<file path="src/rtl/rst_seq_pkg.sv">
// Shared definitions for the staged reset sequencer: bus encoding, register
// addresses, CAUSE bit positions and FSM state encodings.
package rst_seq_pkg;

  localparam int BUS_WIDTH     = 16;
  localparam int BUS_ACC_WIDTH = 2;
  localparam logic [BUS_ACC_WIDTH-1:0] BUS_ACC_1B = 2'd0;
  localparam logic [BUS_ACC_WIDTH-1:0] BUS_ACC_2B = 2'd1;

  localparam logic [1:0] RST_SEQ_CTRL  = 2'd0;
  localparam logic [1:0] RST_SEQ_HOLD  = 2'd1;
  localparam logic [1:0] RST_SEQ_GAP   = 2'd2;
  localparam logic [1:0] RST_SEQ_CAUSE = 2'd3;

  localparam int CAUSE_EXT = 0;
  localparam int CAUSE_WDT = 1;
  localparam int CAUSE_SW  = 2;

  typedef enum logic [1:0] {
    ST_IDLE    = 2'd0,
    ST_ASSERT  = 2'd1,
    ST_RELEASE = 2'd2
  } seq_state_t;

endpackage

</file>
<file path="src/rtl/rst_seq_timer.sv">
// Loadable down-counter for hold/gap intervals; done flags the last cycle
// of an interval (count == 1) and the count never drops below 1.
module rst_seq_timer #(
  parameter int WIDTH = 8,
  parameter logic [WIDTH-1:0] RST_VALUE = WIDTH'(1)
) (
  input  logic             clk,
  input  logic             rst,
  input  logic             load,
  input  logic [WIDTH-1:0] value,
  input  logic             tick,
  output logic             done
);

  logic [WIDTH-1:0] cnt_reg;

  always_ff @(posedge clk) begin
    if (rst) begin
      cnt_reg <= RST_VALUE;
    end else if (load) begin
      cnt_reg <= value;
    end else if (tick && (cnt_reg > WIDTH'(1))) begin
      cnt_reg <= cnt_reg - WIDTH'(1);
    end
  end

  assign done = (cnt_reg == WIDTH'(1));

endmodule

</file>
<file path="src/rtl/rst_sequencer.sv">
// Staged reset sequencer: merges external, watchdog and software triggers,
// holds all stage resets low, then releases stages one by one.
module rst_sequencer
  import rst_seq_pkg::*;
#(
  parameter int STAGES       = 4,
  parameter int CNT_WIDTH    = 8,
  parameter int HOLD_DEFAULT = 16,
  parameter int GAP_DEFAULT  = 4
) (
  input  logic                     clk,
  input  logic                     rst,
  input  logic                     wdt_req,
  output logic [STAGES-1:0]        rst_ob,
  output logic                     busy,
  input  logic [1:0]               addr,
  input  logic                     w_rb,
  input  logic [BUS_ACC_WIDTH-1:0] acc,
  output logic [BUS_WIDTH-1:0]     rdata,
  input  logic [BUS_WIDTH-1:0]     wdata,
  input  logic                     req,
  output logic                     resp,
  output logic                     fault
);

  localparam int STAGE_W = $clog2(STAGES + 1);
  localparam logic [CNT_WIDTH-1:0] HOLD_RST = CNT_WIDTH'(HOLD_DEFAULT);
  localparam logic [CNT_WIDTH-1:0] GAP_RST  = CNT_WIDTH'(GAP_DEFAULT);
  localparam logic [CNT_WIDTH-1:0] HOLD_RST_EFF = (HOLD_DEFAULT == 0) ? CNT_WIDTH'(1) : HOLD_RST;
  localparam logic [BUS_WIDTH-1:0] CNT_MAX = BUS_WIDTH'((2 ** CNT_WIDTH) - 1);

  // A programmed zero still means one cycle.
  function automatic logic [CNT_WIDTH-1:0] at_least_one(input logic [CNT_WIDTH-1:0] v);
    return (v == '0) ? CNT_WIDTH'(1) : v;
  endfunction

  logic [CNT_WIDTH-1:0] hold_reg;
  logic [CNT_WIDTH-1:0] gap_reg;
  logic [2:0]           cause_reg;
  logic                 resp_reg;
  logic [BUS_WIDTH-1:0] rdata_reg;

  logic invalid;
  logic valid;
  logic sw_trig;
  logic trig;

  always_comb begin
    invalid = 1'b0;
    if (acc != BUS_ACC_1B) begin
      invalid = 1'b1;
    end else begin
      case (addr)
        RST_SEQ_CTRL:             invalid = !w_rb || (wdata != BUS_WIDTH'(1));
        RST_SEQ_HOLD, RST_SEQ_GAP: invalid = w_rb && (wdata > CNT_MAX);
        default:                  invalid = w_rb;
      endcase
    end
  end

  assign fault   = req & invalid;
  assign valid   = req & ~invalid;
  assign sw_trig = valid & w_rb & (addr == RST_SEQ_CTRL);
  assign trig    = sw_trig | wdt_req;

  always_ff @(posedge clk) begin
    if (rst) begin
      hold_reg  <= HOLD_RST;
      gap_reg   <= GAP_RST;
      cause_reg <= 3'(1 << CAUSE_EXT);
      resp_reg  <= 1'b0;
      rdata_reg <= '0;
    end else begin
      resp_reg  <= valid;
      rdata_reg <= '0;
      if (valid && !w_rb) begin
        case (addr)
          RST_SEQ_HOLD:  rdata_reg <= BUS_WIDTH'(hold_reg);
          RST_SEQ_GAP:   rdata_reg <= BUS_WIDTH'(gap_reg);
          RST_SEQ_CAUSE: rdata_reg <= BUS_WIDTH'(cause_reg);
          default:       rdata_reg <= '0;
        endcase
      end
      if (valid && w_rb && (addr == RST_SEQ_HOLD)) hold_reg <= wdata[CNT_WIDTH-1:0];
      if (valid && w_rb && (addr == RST_SEQ_GAP))  gap_reg  <= wdata[CNT_WIDTH-1:0];
      if (trig) begin
        cause_reg            <= '0;
        cause_reg[CAUSE_SW]  <= sw_trig;
        cause_reg[CAUSE_WDT] <= wdt_req;
      end
    end
  end

  assign resp  = resp_reg;
  assign rdata = rdata_reg;

  seq_state_t           state_reg;
  logic [STAGE_W-1:0]   stage_reg;
  logic [STAGES-1:0]    rst_ob_reg;
  logic                 busy_reg;
  logic                 done;
  logic                 last_stage;
  logic                 tick;
  logic                 load;
  logic [CNT_WIDTH-1:0] load_value;

  assign last_stage = (stage_reg == STAGE_W'(STAGES - 1));
  assign tick       = (state_reg != ST_IDLE);
  // Reload the gap after every release except the last; triggers reload the hold.
  assign load       = trig | (tick & done & ~last_stage);
  assign load_value = trig ? at_least_one(hold_reg) : at_least_one(gap_reg);

  rst_seq_timer #(
    .WIDTH     (CNT_WIDTH),
    .RST_VALUE (HOLD_RST_EFF)
  ) u_timer (
    .clk   (clk),
    .rst   (rst),
    .load  (load),
    .value (load_value),
    .tick  (tick),
    .done  (done)
  );

  always_ff @(posedge clk) begin
    if (rst || trig) begin
      state_reg  <= ST_ASSERT;
      stage_reg  <= '0;
      rst_ob_reg <= '0;
      busy_reg   <= 1'b1;
    end else begin
      case (state_reg)
        ST_ASSERT, ST_RELEASE: begin
          if (done) begin
            rst_ob_reg <= rst_ob_reg | (STAGES'(1) << stage_reg);
            stage_reg  <= stage_reg + STAGE_W'(1);
            if (last_stage) begin
              state_reg <= ST_IDLE;
              busy_reg  <= 1'b0;
            end else begin
              state_reg <= ST_RELEASE;
            end
          end
        end
        default: begin
          rst_ob_reg <= '1;
          busy_reg   <= 1'b0;
        end
      endcase
    end
  end

  assign rst_ob = rst_ob_reg;
  assign busy   = busy_reg;

endmodule

</file>
<file path="config.mk">
export PLATFORM = ihp-sg13g2
export DESIGN_NAME = rst_sequencer
export DESIGN_NICKNAME = d
export VERILOG_FILES = /design/src/rtl/rst_seq_pkg.sv /design/src/rtl/rst_seq_timer.sv /design/src/rtl/rst_sequencer.sv
export SDC_FILE = /design/constraint.sdc
export NUM_CORES = 1
export LEC_CHECK = 0
export BUFFER_PORTS_ARGS = -buffer_cell sg13g2_buf_2
export CAP_MARGIN = 20
export CORE_MARGIN = 20
export CORE_UTILIZATION = 35
export CTS_CLUSTER_SIZE = 5
export DETAILED_ROUTE_END_ITERATION = 8
export GPL_ROUTABILITY_DRIVEN = 0
export PLACE_DENSITY = 0.56
export SYNTH_ARGS = -nofsm -noshare
export SYNTH_HDL_FRONTEND = slang
export SYNTH_SLANG_ARGS = --single-unit
export TNS_END_PERCENT = 10
</file>
<file path="constraint.sdc">
create_clock -name clk -period 2.73 [get_ports clk]
set_input_delay 0.546 -clock clk [delete_from_list [all_inputs] [get_ports clk]]
set_output_delay 0.546 -clock clk [all_outputs]
set_load 0.05 [all_outputs]
</file>
==> results of run 1 <==
-- final cells by class --
cell class | count | area share (%)
sequential | 46 | 43.7
multi-input combinational | 188 | 37.3
timing repair buffer | 47 | 7.99
clock buffer | 9 | 2.54
clock inverter | 2 | 0.211
tie | 54 | 7.61
inverter | 6 | 0.634
-- worst max path at each step --
stage,start,end
global placement,wdata[5],gap_reg[6]
detailed placement,wdata[4],gap_reg[2]
finish,wdata[4],fault
global route,wdata[4],fault
floorplan,addr[0],fault
CTS,wdata[4],fault
-- report_power, final --
group / switching [W] / internal [W]
clock network: 0.000146 / 0.000123
logic: 0.0000601 / 0.0000301
registers: 0.00000591 / 0.000909
total: 0.000212 / 0.00106
-- synth_stat cells (4+ instances only) --
cell type,count,share of area [%]
and4_1,4,1.3
nor2_1,28,4.6
dfrbpq_1,46,51
or2_1,4,0.82
a22oi_1,9,2.2
buf_1,9,1.5
and2_1,6,1.2
xnor2_1,5,1.6
nand3_1,5,1.0
nor4_1,9,2.2
buf_4,4,1.3
nor3_1,13,2.7
nand4_1,5,1.2
a21oi_2,16,5.2
a21oi_1,14,2.9
inv_1,6,0.74
nand2_1,25,4.1
o21ai_1,9,1.8
nand2_2,16,3.9
-- through the flow --
stage,setup slack (ps),hold WS (ps),power [W],util [%]
2_1_floorplan,959,282,0.000990,-
3_3_place_gp,770,281,0.00101,40.7
3_5_place_dp,773,288,0.00101,40.7
4_1_cts,816,302,0.00128,41.9
5_1_grt,759,313,0.00132,41.9
6_report,812,297,0.00128,41.9
-- logic make-up (layout without fill, tap and decap cells) --
| group | Yosys count | count (layout) | synth area share [%] |
|---|---|---|---|
| other | 2 | 54 | 0.327 |
| DFF | 46 | 46 | 50.8 |
| muxes | 3 | 3 | 1.23 |
| AOI/OAI and AO/OA | 53 | 53 | 13.7 |
| xor gates and xnor gates | 7 | 7 | 2.29 |
| buffers and inverters | 25 | 64 | 5.52 |
| and+or+nand+nor | 125 | 125 | 26.1 |
-- critical path: cells and delay by family --
| family | cells | cell delay [ps] |
|---|---|---|
| AND/OR/NAND/NOR | 3 | 520 |
| buffers and inverters | 2 | 230 |
| AO/OA/AOI/OAI | 1 | 80 |
-- layer usage --
layer,wire (um),vias to the layer above,share of wire (%)
Metal3,3820,15,46
Metal5,6,-,0.073
Metal4,47,2,0.57
Metal1,-,1062,-
Metal2,4350,875,53
==> qor.txt, run 1 <==
WP data arrival -> 1370 ps
Worst-Skew Late Latency -> 230 ps
Die Span Y -> 153 um
Vias per std cell -> 5.55
Pin count of the biggest net entering global routing -> 9
Final Non-Filler Cells -> 352
Min-delay src -> rst_ob[3]
Worst Setup Start Kind -> input pin
Final setup vio count -> 0
Crit-path max FO -> 5
Core footprint -> 12,300 um2
Seq/Total Area, Yosys -> 50.8%
VDD IR max -> 3.39 mV
Tmin final -> 1920 ps
Destination of the worst hold path -> rst_ob[3]
Max-Cap Viols -> 0
DR pass1 iterations -> 4
PwrDens -> 247 nW/um2
RSZ-0062 raised after global routing -> false
Max Freq -> 521 MHz
Metal4 Usage GRT -> 0%
Die Wd -> 153 um
P_leak -> 460 nW
Worst Tran Pin Value -> 484 ps
Hold WC Path Type -> flop to flop
TritonCTS Buffers -> 9
Drt wl/cell -> 23.3 um
Vias in the first global route -> 2,101
Post-CTS Hold Fix Bufs -> 0
Die area -> 23,300 um2
Gr busiest metal -> Metal2
Crit. End Element -> primary output
# clock sinks -> 46
GRT Total Usage -> 5.07%
Filler Cells Inserted -> 786
Metal2 usage -> 12.4%
Area used by multi-input combinational logic -> 1920 um2
Reg2Reg Depth -> 7
Synth warn -> 1
Post-DP HPWL -> 6.50 mm
FP Rows -> 29
CTS tree -> built
GR Overflow Total -> 0
Syn_area_per_cell -> 17.0 um2
Required time of the critical path -> 2180 ps
Status -> completed
I/O pin total -> 48
Final wirelength -> 8.22 mm
Yosys reg bits -> 46
Routed Antenna Nets -> 0
Reg2reg setup slack -> 1210 ps
WHS Path Cells -> 2
RR Endpoint -> u_timer.cnt_reg[7]
Post-route DRC -> 0
Slew Viols, Final -> 0
Setup repair bufs after CTS -> 0
Max-fanout violation count -> 0
Tap cell count -> 0
PortBufs -> 39
Antenna violations before repair -> 0
Worst slew margin -> 80.7%
Max Root-Sink Buffers -> 2
Worst-path clk slew -> 40 ps
Syn Inst Count -> 261
Most frequent cells in the layout -> dfrbpq_1 (46), tiehi (46), buf_2 (39)
Register Area -> 2250 um2
CTS resizes -> 0
H-tree level count -> 3
Period Utilization, post-route -> 70.3%
Cell repeated most along the worst path -> buf_2
Clock skew -> 6.38 ps
R2R Path Start -> u_timer.cnt_reg[1]
Antenna diodes -> 0
WS Path Type -> input pin to primary output
Initial Utilization -> 36.0%
Post-Syn Area -> 4430 um2
DR vias -> 1,954
CP max stage delay -> 220 ps
Cell area after layout -> 5150 um2
Synth cell types -> 35
Clock root cell -> buf_4
TNS Setup -> 0 ps
Slowest CP cell -> nand4_1
GRT Metal3 Usage -> 8.37%
Final Hold Viols -> 0
Final #Nets -> 377
First-pass GRT wire length -> 13.4 mm
Post-DP Area -> 5010 um2
DR iter-0 viols -> 81
Share of cells above drive strength 1 -> 24.4%
Area Growth Syn to Fin -> 16.2%
Dpl cells -> 341
Main synth FF type -> dfrbpq_1
Crit-path cells -> buf_2 > nor4_2 > nand4_1 > nand2_2 > a21oi_1 > buf_2
Note: power is estimated with default switching activity, not from simulation.
==> inputs of run 2 (changes only) <==
--- a/config.mk
+++ b/config.mk
@@ -5,6 +5,7 @@
 export SDC_FILE = /design/constraint.sdc
 export NUM_CORES = 1
 export LEC_CHECK = 0
+export ABC_AREA = 1
 export BUFFER_PORTS_ARGS = -buffer_cell sg13g2_buf_2
 export CAP_MARGIN = 20
 export CORE_MARGIN = 20
@@ -12,7 +13,7 @@
 export CTS_CLUSTER_SIZE = 5
 export DETAILED_ROUTE_END_ITERATION = 8
 export GPL_ROUTABILITY_DRIVEN = 0
-export PLACE_DENSITY = 0.56
+export PLACE_DENSITY = 0.55
 export SYNTH_ARGS = -nofsm -noshare
 export SYNTH_HDL_FRONTEND = slang
 export SYNTH_SLANG_ARGS = --single-unit
==> constraint.sdc (replaced) <==
create_clock -name clk -period 1.9 [get_ports clk]
set_input_delay 0.38 -clock clk [delete_from_list [all_inputs] [get_ports clk]]
set_output_delay 0.38 -clock clk [all_outputs]
set_load 0.05 [all_outputs]
==> qor.txt, run 2 <==
Crit. End Element -> flop (was primary output)
CP max stage delay -> 220 ps (about the same)
FP Rows -> 29 (unchanged)
Cell repeated most along the worst path -> nand2_1 (was buf_2)
CTS resizes -> 0 (unchanged)
Seq/Total Area, Yosys -> 48.2% (was 50.8%)
Psw -> 0.000367 W (was 0.000212 W)
Die Span Y -> 156 um (was 153 um)
Clock network fraction of design power -> 20.1% (was 21.1%)
PwrDens -> 352 nW/um2 (was 247 nW/um2)
Filler Cells Inserted -> 813 (was 786)
Post-DP HPWL -> 7.26 mm (was 6.50 mm)
Main synth FF type -> dfrbpq_1 (unchanged)
Post-synth top area share -> 48.2% (was 50.8%)
WP data arrival -> 1630 ps (was 1370 ps)
PortBufs -> 39 (unchanged)
Worst Tran Pin Value -> 237 ps (was 484 ps)
# clock sinks -> 46 (unchanged)
Status -> completed (unchanged)
Syn Inst Count -> 324 (was 261)
DR iter-0 viols -> 129 (was 81)
Period Utilization, post-route -> 79.4%
DR pass1 iterations -> 4 (unchanged)
Max-fanout violation count -> 0 (unchanged)
Worst path buffer plus inverter count -> 2 (unchanged)
TritonCTS Buffers -> 9 (unchanged)
Post-Syn Area -> 4670 um2 (was 4430 um2)
Clock skew -> 3.67 ps (was 6.38 ps)
First-pass GRT wire length -> 14.4 mm (was 13.4 mm)
P_leak -> 457 nW (was 460 nW)
Combinational fraction of design power -> 11.4% (was 7.1%)
Layout Utilization -> 43.8% (was 41.9%)
Synth warn -> 1 (unchanged)
Pin count of the biggest net entering global routing -> 9 (unchanged)
Antenna diodes -> 0 (unchanged)
Worst slew margin -> 90.5% (was 80.7%)
Die area -> 24,200 um2 (was 23,300 um2)
Share of cells above drive strength 1 -> 21.4% (was 24.4%)
Final #Nets -> 451 (was 377)
Biggest area consumer among synthesized cells -> dfrbpq_1 (unchanged)
Tap cell count -> 0 (unchanged)
GRT Total Usage -> 5.28% (was 5.07%)
RSZ-0062 raised after global routing -> false (unchanged)
CTS tree -> built (unchanged)
Die Wd -> 156 um (was 153 um)
Hold WC Path Type -> flop to flop (unchanged)
Cell Int Power -> 0.00158 W (was 0.00106 W)
Core footprint -> 12,600 um2 (was 12,300 um2)
Initial Utilization -> 37.0% (was 36.0%)
Max Freq -> 663 MHz
Max-Cap Viols -> 0 (unchanged)
Area Growth Syn to Fin -> 18.3% (was 16.2%)
Max Root-Sink Buffers -> 2 (unchanged)
GR Overflow Total -> 0 (unchanged)
Post-CTS Hold Fix Bufs -> 0 (unchanged)
Drt wl/cell -> 21.1 um (was 23.3 um)
Clock root cell -> buf_4 (unchanged)
WS Path Type -> input pin to flop (was input pin to primary output)
H-tree level count -> 3 (unchanged)
Area used by multi-input combinational logic -> 2000 um2 (was 1920 um2)
Vias in the first global route -> 2,395 (was 2,101)
Required time of the critical path -> 2020 ps (was 2180 ps)
Crit-path cells -> buf_2 > nor2_1 > nand2_1 > nor2b_1 > nand2_1 > nand2_1 > nand2_2 > nor3_2 > nand3_1 > nand2_2 > buf_1 > nand2_1 > nand2_1 > nand2_1 > nor2b_2 (was buf_2 > nor4_2 > nand4_1 > nand2_2 > a21oi_1 > buf_2)
Most frequent cells in the layout -> dfrbpq_1 (46), tiehi (46), nor2_1 (41) (was dfrbpq_1 (46), tiehi (46), buf_2 (39))
Worst-path clk slew -> 50 ps (was 40 ps)
Sw Share -> 18.9% (was 16.6%)
I/O pin total -> 48 (unchanged)
Tmin final -> 1510 ps
Worst-Skew Late Latency -> 230 ps (about the same)
Slew Viols, Final -> 0 (unchanged)
Top post-synthesis cells by count -> dfrbpq_1 (46), nor2_1 (41), nand2_1 (39), inv_1 (33), a21oi_1 (27) (was dfrbpq_1 (46), nor2_1 (28), nand2_1 (25), a21oi_2 (16), nand2_2 (16))
Area contributors post-synth -> dfrbpq_1 (48%), nor2_1 (6.4%), nand2_1 (6.1%) (was dfrbpq_1 (51%), a21oi_2 (5.2%), nor2_1 (4.6%))
Slowest CP cell -> nand3_1 (was nand4_1)
Cell with the most instances after synthesis -> dfrbpq_1 (unchanged)
Routed Antenna Nets -> 0 (unchanged)
Final Hold Viols -> 0 (unchanged)
Post-route DRC -> 0 (unchanged)
Antenna violations before repair -> 0 (unchanged)
Final setup vio count -> 0 (unchanged)
Final wirelength -> 9.01 mm (was 8.22 mm)
VDD IR max -> 2.83 mV (was 3.39 mV)
Worst Setup Start Kind -> input pin (unchanged)
Register Area -> 2250 um2 (unchanged)
Vias per std cell -> 5.23 (was 5.55)
Synth cell types -> 30 (was 35)
Setup repair bufs after CTS -> 0 (unchanged)
Yosys reg bits -> 46 (unchanged)
Reg2reg setup slack -> 430 ps (was 1210 ps)
Crit-path max FO -> 7 (was 5)
Sequential power share -> 68.5% (was 71.8%)
CP delay by family, top -> simple AND/OR/NAND/NOR gates (unchanged)
TNS Setup -> 0 ps (unchanged)
Syn_area_per_cell -> 14.4 um2 (was 17.0 um2)
DR vias -> 2,227 (was 1,954)
## run 2: layout make-up
class	instances	share of cell area, %
clock inverters	2	0.197
multi-input cells	219	36.2
flip-flops and latches	46	40.8
clock buffers	9	2.36
inverters	41	4.50
repair buffers	55	8.90
tie cells	54	7.09
## run 2: path summary, 6_finish.rpt
kind	startpoint	end	depth (start not counted)
worst max-delay path	wdata[6]	u_timer.cnt_reg[6]	15
worst min-delay path	rst_ob[3]	rst_ob[3]	2
worst max register to register	u_timer.cnt_reg[6]	u_timer.cnt_reg[1]	13
worst min register to register	rst_ob[3]	rst_ob[3]	2
## run 2: cells by family (layout without fill, tap and decap cells)
logic type | after synthesis | count (layout) | share of synthesized area (%)
other | 2 | 54 | 0.311
flip-flops | 46 | 46 | 48.2
XOR/XNOR | 7 | 7 | 2.17
AO/OA/AOI/OAI | 57 | 57 | 11.8
buffers and inverters | 57 | 107 | 8.70
AND/OR/NAND/NOR | 155 | 155 | 28.8
## run 2: metal layers
layer	share of wire, %	track usage, %	vias up	routed length (um)
Metal3	48	9.30	16	4350
Metal4	0.59	0	0	53
Metal2	51	12.1	983	4600
Metal5	0	0	-	0
Metal1	-	-	1228	-
## run 2: worst min-delay path: stages (launching register included)
cell      delay, ps
dfrbpq_1        180
inv_1            30
a21oi_1          50
## run 2: metrics by stage
step	worst slack (ps)	power (W)	hold WS, ps	cells	area (um2)
floorplan	531	0.00152	272	376	5050
global placement	193	0.00157	281	415	5380
detailed placement	164	0.00157	281	415	5380
CTS	407	0.00197	289	426	5520
global route	232	0.00203	276	426	5520
finish	391	0.00195	290	426	5520
## run 2: power by group through the flow
stage	Clock, W	Sequential (W)	Combinational, W
detailed placement	0	0.00135	0.000219
finish	0.000391	0.00133	0.000222
CTS	0.000413	0.00133	0.000220
floorplan	0	0.00135	0.000165
global placement	0	0.00135	0.000219
global route	0.000448	0.00133	0.000248
==> inputs of run 3 (changes only) <==
==> constraint.sdc (replaced) <==
create_clock -name clk -period 1.6 [get_ports clk]
set_input_delay 0.32 -clock clk [delete_from_list [all_inputs] [get_ports clk]]
set_output_delay 0.32 -clock clk [all_outputs]
set_load 0.05 [all_outputs]
==> qor.txt, run 3 (synthesis results as in run 2) <==
Status -> completed (unchanged)
Max-fanout violation count -> 0 (unchanged)
Vias per std cell -> 5.19 (was 5.23)
Max Freq -> 699 MHz
Most frequent cells in the layout -> dfrbpq_1 (46), tiehi (46), buf_2 (43) (was dfrbpq_1 (46), tiehi (46), nor2_1 (41))
Die Wd -> 156 um (unchanged)
Crit-path cells -> inv_4 > nand3_1 > nor2_1 > nand3_1 > inv_2 > nand2_2 > buf_1 > o21ai_1 > nand3_1 > nand2_1 > nor2_2 > nor2_2 (was buf_2 > nor2_1 > nand2_1 > nor2b_1 > nand2_1 > nand2_1 > nand2_2 > nor3_2 > nand3_1 > nand2_2 > buf_1 > nand2_1 > nand2_1 > nand2_1 > nor2b_2)
WS Path Type -> flop to flop (was input pin to flop)
Critical Path Start -> u_timer.cnt_reg[6] (was wdata[6])
H-tree level count -> 3 (unchanged)
PortBufs -> 39 (unchanged)
Worst-path clk slew -> 50 ps (about the same)
DR vias -> 2,257 (was 2,227)
Area Growth Syn to Fin -> 20.3% (was 18.3%)
Post-CTS Hold Fix Bufs -> 0 (unchanged)
Post-DP HPWL -> 7.36 mm (was 7.26 mm)
Clock root cell -> buf_4 (unchanged)
Pin count of the biggest net entering global routing -> 9 (unchanged)
Core footprint -> 12,600 um2 (unchanged)
Wire length on Metal2 -> 4.33 mm (was 4.60 mm)
Tap cell count -> 0 (unchanged)
Post-DP Area -> 5480 um2 (was 5380 um2)
Final wirelength -> 9.05 mm (was 9.01 mm)
Min-delay src -> rst (was rst_ob[3])
Slowest CP cell -> dfrbpq_1 (was nand3_1)
Worst slew margin -> 91.6% (was 90.5%)
Cell repeated most along the worst path -> nand3_1 (was nand2_1)
Post-route DRC -> 0 (unchanged)
Final setup vio count -> 0 (unchanged)
Antenna violations before repair -> 0 (unchanged)
PwrDens -> 412 nW/um2 (was 352 nW/um2)
DR pass1 iterations -> 4 (unchanged)
FP Rows -> 29 (unchanged)
Worst-Skew Late Latency -> 230 ps (about the same)
Die Span Y -> 156 um (unchanged)
Routed Antenna Nets -> 0 (unchanged)
Routed Metal3 length -> 4.43 mm (was 4.35 mm)
VDD IR max -> 6.36 mV (was 2.83 mV)
Required time of the critical path -> 1710 ps (was 2020 ps)
I/O pin total -> 48 (unchanged)
Worst Setup Start Kind -> flop (was input pin)
Reg2reg setup slack -> 170 ps (was 430 ps)
GRT Total Usage -> 5.31% (was 5.28%)
CP max stage delay -> 210 ps (was 220 ps)
Layout Utilization -> 44.5% (was 43.8%)
Setup repair bufs after CTS -> 0 (unchanged)
Crit. End Element -> flop (unchanged)
Max Root-Sink Buffers -> 2 (unchanged)
R2R Path Start -> u_timer.cnt_reg[6] (unchanged)
Final #Nets -> 460 (was 451)
P_leak -> 454 nW (was 457 nW)
Vias in the first global route -> 2,375 (was 2,395)
Tmin final -> 1430 ps
Worst Tran Pin Value -> 210 ps (was 237 ps)
Antenna diodes -> 0 (unchanged)
Clock skew -> 7.67 ps (was 3.67 ps)
CTS tree -> built (unchanged)
GR Overflow Total -> 0 (unchanged)
Crit-path max FO -> 6 (was 7)
Die area -> 24,200 um2 (unchanged)
Max-Cap Viols -> 0 (unchanged)
Period Utilization, post-route -> 89.4%
Hold WC Path Type -> input pin to flop (was flop to flop)
Initial Utilization -> 37.0% (unchanged)
# clock sinks -> 46 (unchanged)
Cell area after layout -> 5620 um2 (was 5520 um2)
Final Hold Viols -> 0 (unchanged)
RSZ-0062 raised after global routing -> false (unchanged)
TritonCTS Buffers -> 9 (unchanged)
Slew Viols, Final -> 0 (unchanged)
Share of cells above drive strength 1 -> 22.1% (was 21.4%)
First-pass GRT wire length -> 14.4 mm (about the same)
DR iter-0 viols -> 123 (was 129)
Drt wl/cell -> 20.8 um (was 21.1 um)
Metal4 routed WL -> 281 um (was 53 um)
CTS resizes -> 0 (unchanged)
WP data arrival -> 1540 ps (was 1630 ps)
## run 3: cell count changes in the layout (fill, tap and decap cells not counted), sizes merged
cell,previous run,this run
buf,64,73
## run 3: metal layers
metal / up-vias / track usage (%) / part of all wire [%]
Metal3: 35 / 9.13 / 49
Metal5: - / 0 / 0.044
Metal4: 2 / 0 / 3.1
Metal2: 969 / 12.5 / 48
Metal1: 1251 / - / -
## run 3: where the power goes
part	total (W)	switching, W	internal (W)
combinational	0.000268	0.000168	0.0000999
sequential	0.00158	0.0000133	0.00157
clock	0.000466	0.000255	0.000211
total	0.00232	0.000436	0.00188
## run 3: final timing paths
kind                         to  depth (start not counted)
min                cause_reg[1]                          2
min reg2reg           rst_ob[3]                          2
max          u_timer.cnt_reg[3]                         12
max reg2reg  u_timer.cnt_reg[3]                         12
## run 3: cell type report
| type | count | area [um2] |
|---|---|---|
| fill | 800 | 7010 |
| sequential | 46 | 2250 |
| multi-input combinational | 219 | 2000 |
| timing repair buffer | 64 | 590 |
| tie | 54 | 392 |
| inverter | 41 | 249 |
| clock buffer | 9 | 131 |
| clock inverter | 2 | 10.9 |
## run 3: through the flow
stage	total power, W	TNS (ps)	std cells	setup WS [ps]	hold WS [ps]
6_report	0.00232	0	435	169	248
5_1_grt	0.00241	0	435	12.1	222
4_1_cts	0.00234	0	435	162	230
3_5_place_dp	0.00187	-69.4	424	-32.5	281
3_3_place_gp	0.00187	0	424	16.0	274
2_1_floorplan	0.00180	0	376	291	272
## run 3: worst max-delay path, delay by kind of cell (launching register included)
kind / cells / cell delay [ps]
AO/OA/AOI/OAI: 1 / 100
flip-flops: 1 / 210
buffers and inverters: 3 / 270
AND/OR/NAND/NOR: 8 / 750
